<file path="config.mk">
export PLATFORM = asap7
export DESIGN_NAME = baccarat_table
export DESIGN_NICKNAME = d
export VERILOG_FILES = /design/src/rtl/baccarat_pkg.sv /design/src/rtl/baccarat_hand_reg.sv /design/src/rtl/baccarat_table.sv
export SDC_FILE = /design/constraint.sdc
export NUM_CORES = 1
export LEC_CHECK = 0
export ABC_AREA = 1
export BUFFER_PORTS_ARGS = -buffer_cell BUFx4_ASAP7_75t_R
export CELL_PAD_IN_SITES_DETAIL_PLACEMENT = 1
export CELL_PAD_IN_SITES_GLOBAL_PLACEMENT = 2
export CORE_MARGIN = 1
export CORE_UTILIZATION = 38
export CORNER = TC
export CTS_BUF_LIST = BUFx8_ASAP7_75t_R BUFx16f_ASAP7_75t_R
export CTS_CLUSTER_DIAMETER = 40
export DETAILED_ROUTE_END_ITERATION = 8
export GPL_ROUTABILITY_DRIVEN = 0
export PLACE_DENSITY = 0.92
export SLEW_MARGIN = 25
export SYNTH_ARGS = -nofsm -noshare
export SYNTH_HDL_FRONTEND = slang
export SYNTH_SLANG_ARGS = --single-unit
</file>
<file path="constraint.sdc">
# times in ps, capacitances in fF
create_clock -name slow_clock -period 764 [get_ports slow_clock]
set_clock_uncertainty 10 [all_clocks]
set_input_delay 229.2 -clock slow_clock [delete_from_list [all_inputs] [get_ports slow_clock]]
set_output_delay 229.2 -clock slow_clock [all_outputs]
set_load 0.5 [all_outputs]
</file>
<file path="src/rtl/baccarat_pkg.sv">
// Shared state encoding, result codes and card arithmetic for the baccarat round engine.
package baccarat_pkg;

  typedef enum logic [2:0] {IDLE, DEAL1, DEAL2, CHECK, P3, B3DEC, B3, RESULT} state_t;

  localparam logic [1:0] RES_NONE   = 2'b00;
  localparam logic [1:0] RES_PLAYER = 2'b01;
  localparam logic [1:0] RES_BANKER = 2'b10;
  localparam logic [1:0] RES_TIE    = 2'b11;

  function automatic logic [3:0] card_value(input logic [3:0] rank);
    return (rank >= 4'd10) ? 4'd0 : rank;
  endfunction

  function automatic logic [3:0] score3(input logic [3:0] c1, input logic [3:0] c2,
                                        input logic [3:0] c3);
    logic [4:0] s;
    s = {1'b0, card_value(c1)} + {1'b0, card_value(c2)} + {1'b0, card_value(c3)};
    return (s >= 5'd20) ? 4'(s - 5'd20) : (s >= 5'd10) ? 4'(s - 5'd10) : 4'(s);
  endfunction

  // Tableau keyed on the banker score and the value of hand 0's third card.
  function automatic logic banker_draws(input logic [3:0] bscore, input logic p_drew,
                                        input logic [3:0] p3val);
    logic d;
    if (!p_drew) d = (bscore <= 4'd5);
    else begin
      case (bscore)
        4'd0, 4'd1, 4'd2: d = 1'b1;
        4'd3:    d = (p3val != 4'd8);
        4'd4:    d = (p3val >= 4'd2) && (p3val <= 4'd7);
        4'd5:    d = (p3val >= 4'd4) && (p3val <= 4'd7);
        4'd6:    d = (p3val >= 4'd6) && (p3val <= 4'd7);
        default: d = 1'b0;
      endcase
    end
    return d;
  endfunction

endpackage

</file>
<file path="src/rtl/baccarat_hand_reg.sv">
// hand_reg: three 4-bit card slots of one hand with slot-indexed load, clear and live score.
module hand_reg
  import baccarat_pkg::*;
(
  input  logic        slow_clock,
  input  logic        resetb,
  input  logic        clear,
  input  logic        load,
  input  logic [1:0]  slot,
  input  logic [3:0]  card,
  output logic [11:0] cards,
  output logic [3:0]  score
);

  always_ff @(posedge slow_clock or negedge resetb) begin
    if (!resetb) cards <= '0;
    else if (clear) cards <= '0;
    else if (load) begin
      case (slot)
        2'd0:    cards[3:0]  <= card;
        2'd1:    cards[7:4]  <= card;
        default: cards[11:8] <= card;
      endcase
    end
  end

  assign score = score3(cards[3:0], cards[7:4], cards[11:8]);

endmodule

</file>
<file path="src/rtl/baccarat_table.sv">
// Baccarat round engine: deals N_HANDS player hands plus a banker hand from a valid/ready card stream.
// Define TABLE_TALLY_EN to add saturating per-hand win counters (hand_wins/banker_wins).
module baccarat_table
  import baccarat_pkg::*;
#(
  parameter int N_HANDS = 1,
  parameter int TALLY_W = 8
) (
  input  logic                  slow_clock,
  input  logic                  resetb,
  input  logic                  start,
  input  logic                  card_valid,
  input  logic [3:0]            card,
  output logic                  card_ready,
  output logic [N_HANDS*12-1:0] hand_cards,
  output logic [11:0]           banker_cards,
  output logic [N_HANDS*4-1:0]  hand_score,
  output logic [3:0]            banker_score,
  output logic [N_HANDS*2-1:0]  hand_result,
  output logic                  busy,
  output logic                  done
`ifdef TABLE_TALLY_EN
  ,
  output logic [N_HANDS*TALLY_W-1:0] hand_wins,
  output logic [N_HANDS*TALLY_W-1:0] banker_wins
`endif
);

  // pos walks the hands in deal order; BANK addresses the banker register
  localparam logic [2:0] BANK = 3'(N_HANDS);

  state_t                  state, state_n;
  logic [2:0]              pos, pos_n;
  logic [N_HANDS-1:0]      draw, draw_n;
  logic [N_HANDS*2-1:0]    result_n;
  logic                    busy_n, done_n, clear, take, natural;
  logic [1:0]              slot;
  logic [N_HANDS:0]        load;
  logic [N_HANDS:0][11:0]  cards_all;
  logic [N_HANDS:0][3:0]   score_all;

  assign card_ready = (state == DEAL1) || (state == DEAL2) || (state == P3) || (state == B3);
  // Out-of-range ranks complete the handshake but never reach a register
  assign take = card_valid && card_ready && (card >= 4'd1) && (card <= 4'd13);
  assign slot = (state == DEAL1) ? 2'd0 : (state == DEAL2) ? 2'd1 : 2'd2;

  for (genvar g = 0; g <= N_HANDS; g++) begin : g_hand
    assign load[g] = take && (pos == 3'(g));
    hand_reg u_hand (
      .slow_clock(slow_clock),
      .resetb    (resetb),
      .clear     (clear),
      .load      (load[g]),
      .slot      (slot),
      .card      (card),
      .cards     (cards_all[g]),
      .score     (score_all[g])
    );
  end

  for (genvar g = 0; g < N_HANDS; g++) begin : g_out
    assign hand_cards[g*12 +: 12] = cards_all[g];
    assign hand_score[g*4 +: 4]   = score_all[g];
  end
  assign banker_cards = cards_all[N_HANDS];
  assign banker_score = score_all[N_HANDS];

  always_comb begin
    state_n  = state;
    pos_n    = pos;
    draw_n   = draw;
    busy_n   = busy;
    done_n   = 1'b0;
    result_n = hand_result;
    clear    = 1'b0;
    natural  = 1'b0;
    case (state)
      IDLE: if (start) begin
        clear    = 1'b1;
        result_n = {N_HANDS{RES_NONE}};
        busy_n   = 1'b1;
        pos_n    = '0;
        draw_n   = '0;
        state_n  = DEAL1;
      end
      DEAL1, DEAL2: if (take) begin
        if (pos == BANK) begin
          pos_n   = '0;
          state_n = (state == DEAL1) ? DEAL2 : CHECK;
        end else pos_n = pos + 3'd1;
      end
      CHECK: begin
        for (int i = 0; i <= N_HANDS; i++) natural = natural | (score_all[i] >= 4'd8);
        if (natural) state_n = RESULT;
        else begin
          for (int i = N_HANDS - 1; i >= 0; i--) begin
            draw_n[i] = (score_all[i] <= 4'd5);
            if (draw_n[i]) pos_n = 3'(i);
          end
          state_n = (|draw_n) ? P3 : B3DEC;
        end
      end
      P3: if (take) begin
        state_n = B3DEC;
        for (int i = N_HANDS - 1; i >= 0; i--) begin
          if (draw[i] && (3'(i) > pos)) begin
            pos_n   = 3'(i);
            state_n = P3;
          end
        end
      end
      B3DEC: begin
        if (banker_draws(score_all[N_HANDS], draw[0], card_value(cards_all[0][11:8]))) begin
          pos_n   = BANK;
          state_n = B3;
        end else state_n = RESULT;
      end
      B3: if (take) state_n = RESULT;
      RESULT: begin
        for (int i = 0; i < N_HANDS; i++) begin
          if (score_all[i] > score_all[N_HANDS])      result_n[2*i +: 2] = RES_PLAYER;
          else if (score_all[i] < score_all[N_HANDS]) result_n[2*i +: 2] = RES_BANKER;
          else                                        result_n[2*i +: 2] = RES_TIE;
        end
        done_n  = 1'b1;
        busy_n  = 1'b0;
        state_n = IDLE;
      end
      default: state_n = IDLE;
    endcase
  end

  always_ff @(posedge slow_clock or negedge resetb) begin
    if (!resetb) begin
      state       <= IDLE;
      pos         <= '0;
      draw        <= '0;
      busy        <= 1'b0;
      done        <= 1'b0;
      hand_result <= {N_HANDS{RES_NONE}};
    end else begin
      state       <= state_n;
      pos         <= pos_n;
      draw        <= draw_n;
      busy        <= busy_n;
      done        <= done_n;
      hand_result <= result_n;
    end
  end

`ifdef TABLE_TALLY_EN
  logic [N_HANDS-1:0][TALLY_W-1:0] wins_p, wins_b;

  always_ff @(posedge slow_clock or negedge resetb) begin
    if (!resetb) begin
      wins_p <= '0;
      wins_b <= '0;
    end else if (state == RESULT) begin
      for (int i = 0; i < N_HANDS; i++) begin
        if ((result_n[2*i +: 2] == RES_PLAYER) && (wins_p[i] != '1)) wins_p[i] <= wins_p[i] + 1'b1;
        if ((result_n[2*i +: 2] == RES_BANKER) && (wins_b[i] != '1)) wins_b[i] <= wins_b[i] + 1'b1;
      end
    end
  end

  assign hand_wins   = wins_p;
  assign banker_wins = wins_b;
`endif

endmodule

</file>
<file path="asap7_excerpts/config.mk">
# Some lines of asap7/config.mk
# The design's config.mk overrides what is set with ?=.
export DONT_USE_CELLS          = *x1p*_ASAP7* *xp*_ASAP7*
export DONT_USE_CELLS          += SDF* ICG*
export IO_PLACER_H             ?= M4
export IO_PLACER_V             ?= M5
export MIN_ROUTING_LAYER       ?= M2
export MIN_CLK_ROUTING_LAYER   ?= M4
export MAX_ROUTING_LAYER       ?= M7
</file>
<file path="asap7_excerpts/tech.lef">
# Some lines of asap7/lef/asap7_tech_1x_201209.lef
LAYER M1
  TYPE ROUTING ;
  DIRECTION VERTICAL ;
  PITCH 0.036 ;
  WIDTH 0.018 ;
END M1
LAYER M2
  TYPE ROUTING ;
  DIRECTION HORIZONTAL ;
  WIDTH 0.018 ;
  PITCH 0.045 0.036 ;
END M2
LAYER M3
  TYPE ROUTING ;
  DIRECTION VERTICAL ;
  PITCH 0.036 ;
  WIDTH 0.018 ;
END M3
LAYER M4
  TYPE ROUTING ;
  DIRECTION HORIZONTAL ;
  PITCH 0.048 ;
  WIDTH 0.024 ;
END M4
LAYER M5
  TYPE ROUTING ;
  DIRECTION VERTICAL ;
  PITCH 0.048 ;
  WIDTH 0.024 ;
END M5
LAYER M6
  TYPE ROUTING ;
  DIRECTION HORIZONTAL ;
  PITCH 0.064 ;
  WIDTH 0.032 ;
END M6
LAYER M7
  TYPE ROUTING ;
  DIRECTION VERTICAL ;
  PITCH 0.064 ;
  WIDTH 0.032 ;
  TYPE ROUTING ;
  DIRECTION VERTICAL ;
END M7
# Some lines of asap7/lef/asap7sc7p5t_28_R_1x_220121a.lef
SITE asap7sc7p5t
  CLASS CORE ;
  SIZE 0.054 BY 0.270 ;
END asap7sc7p5t
</file>
<file path="asap7_excerpts/setRC.tcl">
# Some lines of asap7/setRC.tcl
# Resistance in kohm and capacitance in fF, per um of wire. Final timing uses extracted values instead.
set_layer_rc -layer M2 -resistance 4.62311E-02 -capacitance 1.84542E-01
set_layer_rc -layer M3 -resistance 3.63251E-02 -capacitance 1.53955E-01
set_layer_rc -layer M4 -resistance 2.03083E-02 -capacitance 1.89434E-01
set_layer_rc -layer M5 -resistance 1.93005E-02 -capacitance 1.71593E-01
set_layer_rc -layer M6 -resistance 1.18619E-02 -capacitance 1.76146E-01
set_layer_rc -layer M7 -resistance 1.25311E-02 -capacitance 1.47030E-01
set_wire_rc -signal -resistance 3.23151E-02 -capacitance 1.73323E-01
set_wire_rc -clock -resistance 5.13971E-02 -capacitance 1.44549E-01
</file>
<file path="asap7_excerpts/cells.lib">
/* Parts of the Liberty data used for synthesis and timing (excerpt, values as in the source). It
   holds, for a selection of cell families, the type with the most instances after synthesis of run
   1. It also covers part of the worst setup path after synthesis of run 1. Delay tables are given
   for some arcs of that path, cut to the rows and columns near its slews and loads. Where several
   tables fit an arc's edges, the slowest sets its delay; tables that set no delay on this path are
   left out. Further tables are examples, with their first few index points only. All files have the
   units and conditions of the first. Other cells, attributes and tables are omitted. */
/* asap7/lib/NLDM/asap7sc7p5t_AO_RVT_TT_nldm_211120.lib.gz */
library (asap7sc7p5t_AO_RVT_TT_nldm_211120) {
  delay_model : table_lookup;
  capacitive_load_unit (1,ff);
  leakage_power_unit : "1pW";
  time_unit : "1ps";
  voltage_unit : "1V";
  input_threshold_pct_fall : 50;
  input_threshold_pct_rise : 50;
  nom_temperature : 25;
  nom_voltage : 0.7;
  output_threshold_pct_fall : 50;
  output_threshold_pct_rise : 50;
  slew_lower_threshold_pct_fall : 10;
  slew_lower_threshold_pct_rise : 10;
  slew_upper_threshold_pct_fall : 90;
  slew_upper_threshold_pct_rise : 90;
  operating_conditions (PVT_0P7V_25C) {
    process : 1;
    temperature : 25;
    voltage : 0.7;
  }
  lu_table_template (delay_template_7x7_x1) {
    variable_1 : input_net_transition;
    variable_2 : total_output_net_capacitance;
  }
  cell (AOI21x1_ASAP7_75t_R) {
    area : 0.11664;
    pin (Y) {
      direction : output;
      function : "(!A1 * !B) + (!A2 * !B)";
      timing () {
        related_pin : "B";
        timing_sense : negative_unate;
        timing_type : combinational;
        when : "(A1 * !A2)";
        cell_rise (delay_template_7x7_x1) {
          index_1 ("20, 40");
          index_2 ("0.72, 1.44, 2.88");
          values ( \
            "14.8806, 17.9231, 23.5692", \
            "19.17, 23.2923, 30.0869" \
          );
        }
      }
    }
    pin (A1) {
      direction : input;
      capacitance : 1.11252;
    }
    pin (A2) {
      direction : input;
      capacitance : 0.963289;
    }
    pin (B) {
      direction : input;
      capacitance : 1.13437;
    }
  }
}
/* asap7/lib/NLDM/asap7sc7p5t_INVBUF_RVT_TT_nldm_220122.lib.gz */
library (asap7sc7p5t_INVBUF_RVT_TT_nldm_211120) {
  lu_table_template (delay_template_7x7_x1) {
    variable_1 : input_net_transition;
    variable_2 : total_output_net_capacitance;
  }
  cell (INVx1_ASAP7_75t_R) {
    area : 0.04374;
    leakage_power () {
      value : 51.1588;
    }
    pin (Y) {
      direction : output;
      function : "!A";
      timing () {
        related_pin : "A";
        timing_sense : negative_unate;
        timing_type : combinational;
        cell_rise (delay_template_7x7_x1) {
          index_1 ("20, 40, 80, 160");
          index_2 ("0.72, 1.44, 2.88, 5.76");
          values ( \
            "11.5932, 15.2686, 21.1646, 32.4575", \
            "15.6899, 20.6986, 28.2361, 39.9619", \
            "21.0838, 28.1233, 38.7407, 54.3196", \
            "28.5652, 38.3047, 53.061, 74.7708" \
          );
        }
      }
    }
    pin (A) {
      direction : input;
      capacitance : 0.619928;
    }
  }
}
/* asap7/lib/NLDM/asap7sc7p5t_OA_RVT_TT_nldm_211120.lib.gz */
library (asap7sc7p5t_OA_RVT_TT_nldm_211120) {
  lu_table_template (delay_template_7x7_x1) {
    variable_1 : input_net_transition;
    variable_2 : total_output_net_capacitance;
  }
  cell (OAI21x1_ASAP7_75t_R) {
    area : 0.11664;
    pin (Y) {
      direction : output;
      function : "(!A1 * !A2) + (!B)";
      timing () {
        related_pin : "A2";
        timing_sense : negative_unate;
        timing_type : combinational;
        cell_rise (delay_template_7x7_x1) {
          index_1 ("10, 20, 40, 80");
          index_2 ("2.88, 5.76");
          values ( \
            "20.1832, 31.3675", \
            "22.8561, 34.0502", \
            "27.9083, 39.3948", \
            "35.5232, 49.1045" \
          );
        }
      }
    }
    pin (A1) {
      direction : input;
      capacitance : 1.1124;
    }
    pin (A2) {
      direction : input;
      capacitance : 0.952497;
    }
    pin (B) {
      direction : input;
      capacitance : 1.25069;
    }
  }
}
/* asap7/lib/NLDM/asap7sc7p5t_SEQ_RVT_TT_nldm_220123.lib */
library (asap7sc7p5t_SEQ_RVT_TT_nldm_220123) {
  lu_table_template (delay_template_7x7) {
    variable_1 : input_net_transition;
    variable_2 : total_output_net_capacitance;
  }
  power_lut_template (passive_power_template_7x1) {
    variable_1 : input_transition_time;
  }
  cell (DFFASRHQNx1_ASAP7_75t_R) {
    area : 0.37908;
    leakage_power () {
      value : 288.555;
    }
    pin (QN) {
      direction : output;
      function : "IQN";
      timing () {
        related_pin : "CLK";
        timing_sense : non_unate;
        timing_type : rising_edge;
        cell_fall (delay_template_7x7) {
          index_1 ("5, 10");
          index_2 ("1.44, 2.88");
          values ( \
            "58.133, 67.2161", \
            "59.8579, 68.9454" \
          );
        }
      }
    }
    pin (CLK) {
      direction : input;
      capacitance : 0.462899;
      internal_power () {
        when : "(!D * !RESETN * !SETN * !QN)";
        rise_power (passive_power_template_7x1) {
          index_1 ("5, 10, 20");
          values ( \
            "0.267014, 0.264108, 0.259228" \
          );
        }
      }
    }
    pin (D) {
      direction : input;
      capacitance : 0.561679;
    }
    pin (RESETN) {
      direction : input;
      capacitance : 0.73979;
    }
    pin (SETN) {
      direction : input;
      capacitance : 1.07945;
    }
    ff (IQN,IQNN) {
      clear : "!SETN";
      clocked_on : "CLK";
      next_state : "!D";
      preset : "!RESETN";
    }
  }
}
/* asap7/lib/NLDM/asap7sc7p5t_SIMPLE_RVT_TT_nldm_211120.lib.gz */
library (asap7sc7p5t_SIMPLE_RVT_TT_nldm_211120) {
  lu_table_template (delay_template_7x7_x1) {
    variable_1 : input_net_transition;
    variable_2 : total_output_net_capacitance;
  }
  cell (FAx1_ASAP7_75t_R) {
    area : 0.20412;
    pin (CON) {
      direction : output;
      function : "(!A * !B) + (!A * !CI) + (!B * !CI)";
    }
    pin (SN) {
      direction : output;
      function : "(A * B * !CI) + (A * !B * CI) + (!A * B * CI) + (!A * !B * !CI)";
      timing () {
        related_pin : "CON";
        timing_sense : negative_unate;
        timing_type : combinational_fall;
        when : "(A * B * !CI)";
        cell_fall (delay_template_7x7_x1) {
          index_1 ("80, 160");
          index_2 ("2.88, 5.76");
          values ( \
            "41.0534, 57.5739", \
            "54.6252, 76.8691" \
          );
        }
      }
    }
    pin (A) {
      direction : input;
      capacitance : 1.82696;
    }
    pin (B) {
      direction : input;
      capacitance : 1.99671;
    }
    pin (CI) {
      direction : input;
      capacitance : 1.49446;
    }
  }
  cell (NAND2x1_ASAP7_75t_R) {
    area : 0.08748;
    leakage_power () {
      value : 91.2355;
    }
    pin (Y) {
      direction : output;
      function : "(!A) + (!B)";
      timing () {
        related_pin : "A";
        timing_sense : negative_unate;
        timing_type : combinational;
        cell_fall (delay_template_7x7_x1) {
          index_1 ("20, 40");
          index_2 ("0.72, 1.44, 2.88");
          values ( \
            "10.6367, 13.1409, 17.5877", \
            "13.2224, 16.3091, 21.5071" \
          );
        }
      }
    }
    pin (A) {
      direction : input;
      capacitance : 0.990183;
    }
    pin (B) {
      direction : input;
      capacitance : 0.990331;
    }
  }
  cell (NOR2x1_ASAP7_75t_R) {
    area : 0.08748;
    leakage_power () {
      value : 82.0628;
    }
    pin (Y) {
      direction : output;
      function : "(!A * !B)";
      timing () {
        related_pin : "B";
        timing_sense : negative_unate;
        timing_type : combinational;
        cell_fall (delay_template_7x7_x1) {
          index_1 ("5, 10, 20, 40, 80");
          index_2 ("1.44, 2.88");
          values ( \
            "9.9339, 14.7059", \
            "11.5417, 16.4448", \
            "14.8341, 19.867", \
            "19.5744, 26.2043", \
            "25.9605, 35.1044" \
          );
        }
      }
    }
    pin (A) {
      direction : input;
      capacitance : 1.00136;
    }
    pin (B) {
      direction : input;
      capacitance : 1.01718;
    }
  }
}
</file>
### Use of the excerpt's cells after synthesis of run 1

Cells by type
* INVx1: count 70, area of all instances 3.062 µm²
* NOR2x1: count 54, area of all instances 4.724 µm²
* NAND2x1: count 37, area of all instances 3.237 µm²
* DFFASRHQNx1: count 35, area of all instances 13.268 µm²
* AOI21x1: count 17, area of all instances 1.983 µm²
* OAI21x1: count 17, area of all instances 1.983 µm²
* FAx1: count 11, area of all instances 2.245 µm²
* types not in the excerpt (24): count 122, area of all instances 13.516 µm²
* total: count 363, area of all instances 44.017 µm²

### Cell delays on the worst setup path before layout of run 1

Ideal clock, no wire load.

* path type: register to output
* clock arrival at the launching flip-flop: 0.0 ps

Arc by arc
* DFFASRHQNx1: arc CLK->QN, edge in and out rise->fall, input slew 0.0 ps, fanout 3, output load 2.17 fF, cell delay 61.0 ps
* INVx1: arc A->Y, edge in and out fall->rise, input slew 33.1 ps, fanout 4, output load 3.10 fF, cell delay 26.7 ps
* NOR2x1: arc B->Y, edge in and out rise->fall, input slew 34.0 ps, fanout 1, output load 2.00 fF, cell delay 20.5 ps
* FAx1: arc B->SN, edge in and out fall->rise, input slew 26.6 ps, fanout 4, output load 3.98 fF, cell delay 97.8 ps
* NOR2x1: arc A->Y, edge in and out rise->fall, input slew 117.0 ps, fanout 1, output load 1.49 fF, cell delay 34.6 ps
* FAx1: arc CI->CON, edge in and out fall->rise, input slew 36.5 ps, fanout 5, output load 4.53 fF, cell delay 58.8 ps
* FAx1: arc CON->SN, edge in and out rise->fall, input slew 97.4 ps, fanout 4, output load 3.79 fF, cell delay 49.6 ps
* INVx1: arc A->Y, edge in and out fall->rise, input slew 79.3 ps, fanout 3, output load 3.06 fF, cell delay 39.5 ps
* NOR2x1: arc A->Y, edge in and out rise->fall, input slew 46.1 ps, fanout 1, output load 1.13 fF, cell delay 21.4 ps
* AOI21x1: arc B->Y, edge in and out fall->rise, input slew 21.5 ps, fanout 1, output load 1.02 fF, cell delay 16.5 ps
* NOR2x1: arc B->Y, edge in and out rise->fall, input slew 19.0 ps, fanout 2, output load 1.90 fF, cell delay 16.1 ps
* OAI21x1: arc A2->Y, edge in and out fall->rise, input slew 24.3 ps, fanout 3, output load 3.35 fF, cell delay 25.8 ps
* NAND2x1: arc A->Y, edge in and out rise->fall, input slew 38.7 ps, fanout 4, output load 2.76 fF, cell delay 20.8 ps
* INVx1: arc A->Y, edge in and out fall->rise, input slew 27.7 ps, fanout 1, output load 0.50 fF, cell delay 11.9 ps

* data arrival time: 501.1 ps
* data required time: 524.8 ps
* path slack: 23.7 ps

==> results of run 1 <==
==> synthesized netlist by cell type, drive strengths merged, types with 3 or more instances <==
library cell,number
INV,76
AOI21,17
NAND2,42
OA21,4
OR3,5
AND3,7
DFFASRHQN,35
AOI211,3
AO21,44
NOR2,58
FA,11
XOR2,7
OAI21,17
AND2,17
NAND3,8
==> worst max-delay path: cells and delay by family (launching register included) <==
| family | cells | cell delay, ps |
|---|---|---|
| compound gates | 1 | 31 |
| xor+xnor | 2 | 63 |
| fa+ha+maj | 1 | 55 |
| buf+inv | 10 | 189 |
| flops | 1 | 72 |
| simple gates | 3 | 48 |
==> how the worst max path moves through the flow <==
stage	endpoint	slack, ps	cells past startpoint
6_report	hand_score[2]	18	17
3_3_place_gp	hand_score[2]	46	14
5_1_grt	hand_score[2]	-3	15
2_1_floorplan	banker_score[1]	24	12
4_1_cts	hand_score[2]	0.02	15
3_5_place_dp	hand_score[2]	29	14
==> per-layer routing <==
metal / GRT usage / up-vias / share of wire
M5: 0.0193 / 0 / 0.026
M3: 0.159 / 137 / 0.52
M2: 0.169 / 1805 / 0.39
M7: 0 / - / 0
M4: 0.0151 / 34 / 0.061
M6: 0 / 0 / 0
M1: - / 1283 / -
==> flip-flops by register name, summed over array words and instances, names as in the netlist <==
register and cells:
busy 1, done 1, g_hand.u_hand.cards 24, state 3, pos 3, draw 1, hand_result 2
==> repair_timing <==
item	CTS	global route
resized for setup	2	4
setup buffers	8	7
pin swaps	4	4
setup endpoints to repair	4	3
==> per-stage QoR <==
stage | cell area (sq um) | cells | setup TNS, ps
after global routing | 55.3 | 546 | -4.43
final | 55.3 | 546 | 0
after global placement | 52.7 | 524 | 0
after floorplan | 45.5 | 397 | 0
after CTS | 54.6 | 539 | 0
after detailed placement | 52.7 | 524 | 0
==> layout make-up <==
type | instances | area (sq um)
Tie cell | 35 | 1.53
Fill cell | 804 | 57.3
Clock buffer | 6 | 1.05
Sequential cell | 35 | 13.3
Multi-Input combinational cell | 251 | 27.3
Inverter | 76 | 3.51
Timing Repair Buffer | 64 | 6.24
Tap cell | 78 | 2.27
Clock inverter | 1 | 0.0583
==> cells by family after synthesis <==
logic type | count (synthesis) | share of synthesized area
XOR/XNOR | 9 | 0.0335
adder cells (fa/ha/maj) | 13 | 0.0570
other | 1 | 0.000994
AO/OA/AOI/OAI | 89 | 0.216
buffers and inverters | 76 | 0.0782
flip-flops | 35 | 0.301
AND/OR/NAND/NOR | 140 | 0.313
==> results_dict.tcl, run 1 <==
set metrics [dict create \
    port_buffers 44 \
    ys_types 31 \
    die_h_microns 12.8 \
    grt_start_max_net_pins 36 \
    die_w_microns 12.8 \
    finalCoreUtilization 0.491 \
    ys_seq_elements 35 \
    slew_violations 0 \
    cpMostUsedCell "BUFx3" \
    rr_endpoint "pos[2]" \
    crit_path_max_fanout 3 \
    cp_data_required_time_ps 525 \
    yosys.area.top_type "DFFASRHQNx1" \
    coreArea_sq_um 113 \
    slew-limit-headroom 0.365 \
    wl_m2_microns 372 \
    post-place-ws_ps 28.5 \
    dr_total_vias 3259 \
    start_util 0.391 \
    grt_pass1_vias 3279 \
    clock-sinks 35 \
    cts_buffer_depth 2 \
    n_antenna_cell 0 \
    drt_iter0_markers 81 \
    setup_viol 0 \
    critical_path_class "reg -> out" \
    ant_nets 0 \
    max_slew.worst_pin.slew_ps 203 \
    ys_seq_area_frac 0.301 \
    dieArea_sq_um 163 \
    syn2layout_area_growth_pct 25.5 \
    timing.hold.ws_ps 47.8 \
    m4_length_microns 58 \
    hpwl_microns 791 \
    htreeDepth 2 \
    fin_ws_ps 18.1 \
    grt_pass1_wl_microns 1580 \
    cp-startpoint "g_hand[0].u_hand.cards[11]" \
    hp-start "hand_result[1]" \
    wl_per_cell_microns 1.75 \
    max_cap_viol_count 0 \
    drt_wl_total_microns 957 \
    critical_path.cell_chain "INVx2 -> NOR2x2 -> INVx2 -> FAx1 -> BUFx3 -> BUFx3 -> BUFx3 -> BUFx3 -> BUFx3 -> BUFx3 -> BUFx3 -> XOR2x1 -> NAND2x1 -> AO21x2 -> NAND2x1 -> XOR2x2 -> BUFx4" \
    min_period_ps 746 \
    ys_warn_count 1 \
    cts_tree "built" \
    slowest_delay_ps 72 \
    grt_use_total 0.0745 \
    hold_buffers 0 \
    async_reset_ff_frac 1.00 \
    syn_area_sq_um 44.0 \
    clk_latency_ps 47 \
    synthFlopType "DFFASRHQNx1" \
    status "finished, final reports clean" \
    drtPass1Iterations 3 \
    worstHoldPathCells 1 \
    clk_pin_slew_ps 14 \
    fin_crit_sh 0.976 \
    holdPathEnd "hand_result[1]" \
    cts_made_buffers 5 \
    layout-drive-gt1-share 0.297 \
    synth_top_area_share 0.301 \
    gr-total-overflow 0 \
    worst_r2r_path_depth 23 \
    fp-row-count 39 \
    critical_path.slowest_cell "DFFASRHQNx1" \
    final_nets 487 \
    syn_inst 363 \
    cp_data_arrival_time_ps 507 \
    cp-end-kind "output port" \
    final_cell_mix "65 x INVx1, 53 x NOR2x1, 44 x BUFx4" \
    layout_commonest_cell "INVx1" \
    wl_m3_microns 500 \
    ioPinCount 45 \
    ff2ff_setup_slack_ps 162 \
    r2r_start "g_hand[0].u_hand.cards[11]" \
    drc_errors 0 \
    ys_top_cells_by_area "DFFASRHQNx1 30%, NOR2x1 11%, NAND2x1 7.4%" \
    root_buffer "BUFx8" \
    vias_per_cell 5.97 \
    hold_violations 0 \
    hold_path_class "reg -> reg" \
    syn_area_per_cell_sq_um 0.121 \
    cp-start-kind "register" \
    fmax_mhz 1340 \
]
Power of run 1 is left out: the tool's default activity adds up to more than one toggle a clock period on the data nets, which glitch-free logic cannot reach.
==> run 2, diff against run 1 <==
--- a/config.mk
+++ b/config.mk
@@ -5,7 +5,6 @@
 export SDC_FILE = /design/constraint.sdc
 export NUM_CORES = 1
 export LEC_CHECK = 0
-export ABC_AREA = 1
 export BUFFER_PORTS_ARGS = -buffer_cell BUFx4_ASAP7_75t_R
 export CELL_PAD_IN_SITES_DETAIL_PLACEMENT = 1
 export CELL_PAD_IN_SITES_GLOBAL_PLACEMENT = 2
@@ -17,7 +16,6 @@
 export DETAILED_ROUTE_END_ITERATION = 8
 export GPL_ROUTABILITY_DRIVEN = 0
 export PLACE_DENSITY = 0.92
-export SLEW_MARGIN = 25
 export SYNTH_ARGS = -nofsm -noshare
 export SYNTH_HDL_FRONTEND = slang
 export SYNTH_SLANG_ARGS = --single-unit
==> results_dict.tcl, run 2 <==
set metrics [dict create \
    status "finished, final reports clean" \
    hold_violations 0 \
    drtPass1Iterations 2 \
    max_slew.worst_pin.slew_ps 153 \
    die_w_microns 12.4 \
    syn_area_sq_um 41.4 \
    reg.largest.list "g_hand.u_hand.cards (24), pos (3), state (3)" \
    largest_reg_flops 24 \
    die_h_microns 12.4 \
    async_reset_ff_frac 1.00 \
    fmax_mhz 1350 \
    syn2layout_area_growth_pct 26.2 \
    synth_fa_ha_area_frac 0.0637 \
    nFillCells 762 \
    grt_pass1_vias 3171 \
    vias_per_cell 6.36 \
    gr-total-overflow 0 \
    syn_inst 335 \
    final_nets 455 \
    wl_per_cell_microns 1.88 \
    drt_wl_total_microns 964 \
    regArea_sq_um 13.3 \
    layout-drive-gt1-share 0.357 \
    grt_use_total 0.0791 \
    yosys.area.top_type "DFFASRHQNx1" \
    cp-start-kind "register" \
    fp-row-count 38 \
    root_buffer "BUFx8" \
    min_period_ps 743 \
    cp_data_arrival_time_ps 504 \
    n_antenna_cell 0 \
    start_util 0.389 \
    critical_path_class "reg -> out" \
    syn_area_per_cell_sq_um 0.124 \
    layout_commonest_cell "INVx1" \
    max_cap_viol_count 0 \
    hold_buffers 0 \
    dr_total_vias 3261 \
    yosys.area_share.simple 0.280 \
    coreArea_sq_um 106 \
    final_cells 513 \
    htreeDepth 2 \
    cts_tree "built" \
    cts_made_buffers 5 \
    synth_top_area_share 0.320 \
    hpwl_microns 748 \
    drc_errors 0 \
    ioPinCount 45 \
    slowest_delay_ps 76 \
    synth_compound_area_frac 0.222 \
    synth_xor_area_frac 0.0356 \
    cp_data_required_time_ps 525 \
    ys_types 41 \
    ant_nets 0 \
    clk_latency_ps 49 \
    cp-end-kind "output port" \
    dieArea_sq_um 155 \
    drt_iter0_markers 44 \
    cpMostUsedCell "FAx1" \
    critical_path.slowest_cell "DFFASRHQNx1" \
    top_register "g_hand.u_hand.cards" \
    multi_input_area_sq_um 24.9 \
    ys_warn_count 1 \
    setup_viol 0 \
    grt_start_max_net_pins 36 \
    slew-limit-headroom 0.521 \
    crit_path_max_fanout 4 \
    slew_violations 0 \
    ys_seq_elements 35 \
    ys_top_cells_by_area "DFFASRHQNx1 32%, AO21x1 8.0%, NOR2x1 6.3%" \
    clk_pin_slew_ps 17 \
    dp_cells 483 \
    final_cell_mix "53 x INVx1, 44 x BUFx4, 38 x AO21x1" \
    synth_comb_area_leader "simple AND/OR/NAND/NOR gates" \
    clock-sinks 35 \
    fin_crit_sh 0.973 \
    cts_buffer_depth 2 \
    ys_seq_area_frac 0.320 \
    synth_most_common_cell "INVx1" \
    port_buffers 44 \
    synthTopCellsByCount "55 x INVx1, 38 x AO21x1, 35 x DFFASRHQNx1" \
    hold_path_class "reg -> reg" \
    grt_pass1_wl_microns 1570 \
    synthFlopType "DFFASRHQNx1" \
    critical_path.cell_chain "INVx2 -> NAND2x2 -> FAx1 -> AND2x2 -> FAx1 -> INVx1 -> FAx1 -> BUFx3 -> AND2x2 -> XNOR2x2 -> AO22x2 -> INVx2 -> BUFx4" \
]
-- run 2: cell type report --
type                       count  share of cell area
multi-input combinational    234               0.477
sequential                    35               0.254
timing repair buffer          68               0.126
inverter                      57              0.0488
tap                           76              0.0424
tie                           35              0.0293
clock buffer                   5              0.0167
clock inverter                 3             0.00558
-- run 2: layer usage --
layer	vias to the layer above	global-route usage	wire length, microns	share of wire
M6	0	0	0	0
M1	1242	-	-	-
M7	-	0	0	0
M3	133	0.159	486	0.50
M2	1854	0.185	385	0.40
M4	32	0.0203	65	0.067
M5	0	0.0210	27	0.028
-- run 2: final timing paths --
kind / start / end / slack [ps] / depth (start not counted)
max in group asynchronous: resetb / g_hand[0].u_hand.cards[10] / 534 / 1
setup / recovery: g_hand[0].u_hand.cards[9] / hand_score[1] / 21 / 13
hold / removal: pos[0] / pos[0] / 58 / 1
min in group asynchronous: resetb / pos[1] / 184 / 1
setup reg to reg: g_hand[0].u_hand.cards[9] / pos[0] / 172 / 17
hold reg to reg: pos[0] / pos[0] / 58 / 1
-- run 2: stage by stage --
stage	setup WS (ps)	hold slack, ps	setup TNS [ps]	utilization	area, sq um
6_report	20.8	58.1	0	0.491	52.3
5_1_grt	-1.13	61.8	-1.26	0.491	52.3
4_1_cts	12.0	58.0	0	0.481	51.1
3_5_place_dp	14.9	57.5	0	0.461	49.1
3_3_place_gp	32.8	57.8	0	0.461	49.1
2_1_floorplan	75.9	52.2	0	-	42.9
-- run 2: cell families (layout without fill, tap and decap cells) --
logic type / after synthesis / count (layout)
adder cells (fa/ha/maj): 14 / 14
AO/OA/AOI/OAI: 84 / 84
flip-flops: 35 / 35
AND/OR/NAND/NOR: 127 / 127
other: 1 / 35
XOR/XNOR: 9 / 9
buffers and inverters: 65 / 133
-- run 2: critical path, delay by kind of cell, from the launching register on --
family	cells	cell delay (ps)
flip-flops	1	76
XOR/XNOR	1	27
adder cells (fa/ha/maj)	3	143
AND/OR/NAND/NOR	3	71
buffers and inverters	5	105
AO/OA/AOI/OAI	1	31
-- run 2: repair_timing --
action,4_1_cts,5_1_grt
endpoints found under the setup margin,5,3
gates resized for setup,1,3
gates cloned,0,0
pin swaps,6,8
setup buffers,10,12
Power of run 2 is left out for the same reason.
==> run 3, diff against run 2 <==
--- a/config.mk
+++ b/config.mk
@@ -15,7 +15,9 @@
 export CTS_CLUSTER_DIAMETER = 40
 export DETAILED_ROUTE_END_ITERATION = 8
 export GPL_ROUTABILITY_DRIVEN = 0
-export PLACE_DENSITY = 0.92
+export PLACE_DENSITY = 0.91
 export SYNTH_ARGS = -nofsm -noshare
 export SYNTH_HDL_FRONTEND = slang
+export SYNTH_HIERARCHICAL = 1
+export SYNTH_MINIMUM_KEEP_SIZE = 0
 export SYNTH_SLANG_ARGS = --single-unit
==> results_dict.tcl, run 3 <==
set metrics [dict create \
    die_h_microns 12.4 \
    root_buffer "BUFx8" \
    setup_viol 0 \
    wl_per_cell_microns 1.82 \
    max_slew.worst_pin.slew_ps 105 \
    coreArea_sq_um 106 \
    final_cell_mix "63 x INVx1, 44 x BUFx4, 35 x DFFASRHQNx1, 35 x TIEHIx1, 33 x NAND2x1" \
    ff2ff_setup_slack_ps 159 \
    cts_repair_resize_count 0 \
    fin_area_sq_um 49.9 \
    syn_area_sq_um 41.3 \
    cts_buffer_depth 2 \
    n_antenna_cell 0 \
    synthFlopType "DFFASRHQNx1" \
    cts_tree "built" \
    gr-usage-m3 0.151 \
    yosys.area.top_type "DFFASRHQNx1" \
    fp-row-count 38 \
    syn2layout_area_growth_pct 20.9 \
    cp-end-kind "output port" \
    grt_use_m2 0.166 \
    cts_made_buffers 5 \
    hold_violations 0 \
    ys_seq_area_frac 0.322 \
    min_period_ps 734 \
    top_register "g_hand.u_hand/cards" \
    final_cells 479 \
    drt_iter0_markers 87 \
    hpwl_microns 688 \
    ys_top_cells_by_area "DFFASRHQNx1 32%, OA211x2 7.6%, NAND2x1 7.0%" \
    port_buffers 44 \
    clk_latency_ps 48 \
    layout-drive-gt1-share 0.357 \
    hold_path_class "reg -> reg" \
    drtPass1Iterations 3 \
    max_cap_viol_count 0 \
    reg.largest.list "g_hand.u_hand/cards (24), pos (3), state (3)" \
    clk_pin_slew_ps 16 \
    ys_types 41 \
    syn_inst 327 \
    crit_path_max_fanout 6 \
    dr_total_vias 3044 \
    syn_area_per_cell_sq_um 0.126 \
    drt_wl_total_microns 873 \
    ant_nets 0 \
    dp_cells 469 \
    final_nets 421 \
    fmax_mhz 1360 \
    grt-busiest-layer "M2" \
    grt_pass1_vias 2946 \
    grt_pass1_wl_microns 1450 \
    slew-limit-headroom 0.672 \
    hold_buffers 0 \
    critical_path_class "reg -> out" \
    timing.hold.ws_ps 47.8 \
    drc_errors 0 \
    grt_setup_unrepaired "false" \
    ys_warn_count 34 \
    cp_data_arrival_time_ps 495 \
    htreeDepth 2 \
    largest_reg_flops 24 \
    postCtsSetupBuffers 0 \
    async_reset_ff_frac 1.00 \
    cp-start-kind "register" \
    grt_start_max_net_pins 36 \
    status "finished, final reports clean" \
    nFillCells 731 \
    ys_seq_elements 35 \
    die_w_microns 12.4 \
    gr-total-overflow 0 \
    dieArea_sq_um 154 \
    layout_commonest_cell "INVx1" \
    start_util 0.388 \
    cp_data_required_time_ps 525 \
    ioPinCount 45 \
    synthTopCellsByCount "63 x INVx1, 35 x DFFASRHQNx1, 33 x NAND2x1" \
    clock-sinks 35 \
    vias_per_cell 6.35 \
    fin_crit_sh 0.961 \
    fin_tns_setup_ps 0 \
    synth_most_common_cell "INVx1" \
    synth_top_area_share 0.322 \
    m4_usage 0.0263 \
    grt_use_total 0.0732 \
    slew_violations 0 \
    dpl_cell_area_sq_um 48.6 \
]
-- run 3: cell types whose count changed in the layout (fill, tap and decap cells not counted), sizes merged, moves of 6 or more --
cell and change:
AO21 -29, NOR2 -24, OA211 +21, BUF -20
NAND2 +10, INV +6
-- run 3: cell type report --
cell class | count | area [sq um] | share of cell area
inverter | 64 | 2.81 | 0.0564
clock inverter | 2 | 0.160 | 0.00321
tap | 76 | 2.22 | 0.0444
sequential | 35 | 13.3 | 0.266
tie | 35 | 1.53 | 0.0307
multi-input combinational | 214 | 24.2 | 0.485
timing repair buffer | 48 | 4.84 | 0.0970
clock buffer | 5 | 0.875 | 0.0175
-- run 3: kinds of logic (layout without fill, tap and decap cells) --
| family | count (synthesis) | after routing | share of synthesized area |
|---|---|---|---|
| buffers and inverters | 75 | 119 | 0.0890 |
| AND/OR/NAND/NOR | 113 | 113 | 0.256 |
| XOR/XNOR | 11 | 11 | 0.0438 |
| adder cells (fa/ha/maj) | 17 | 17 | 0.0717 |
| AO/OA/AOI/OAI | 73 | 73 | 0.215 |
| other | 3 | 35 | 0.00318 |
| flip-flops | 35 | 35 | 0.322 |
-- run 3: final timing paths --
path | from | end | cells past startpoint
worst min-delay path | hand_result[0] | hand_result[0] | 1
worst max-delay path | g_hand[1].u_hand/cards[3] | banker_score[1] | 10
worst max register to register | g_hand[1].u_hand/cards[3] | state[0] | 15
worst min register to register | hand_result[0] | hand_result[0] | 1
max in group asynchronous | resetb | g_hand[0].u_hand/cards[10] | 1
min in group asynchronous | resetb | pos[0] | 1
-- run 3: critical path, cell delays in order, from the launching register on --
cell,delay [ps]
DFFASRHQNx1,79
AND2x2,35
FAx1,64
OR2x2,34
INVx1,15
FAx1,52
INVx1,28
OR3x1,32
AO32x1,32
OR3x1,40
BUFx4,33
-- run 3: per-layer routing --
| metal | vias up | routed length (microns) |
|---|---|---|
| M1 | 1187 | - |
| M2 | 1700 | 328 |
| M3 | 125 | 457 |
| M4 | 32 | 65 |
| M5 | 0 | 22 |
| M6 | 0 | 0 |
| M7 | - | 0 |
-- run 3: through the flow --
step / setup slack (ps) / util
final: 30.0 / 0.469
after global routing: 6.31 / 0.469
after CTS: 4.02 / 0.467
after detailed placement: 58.1 / 0.457
after global placement: 66.3 / 0.457
after floorplan: 113 / -
Power of run 3 is left out for the same reason.
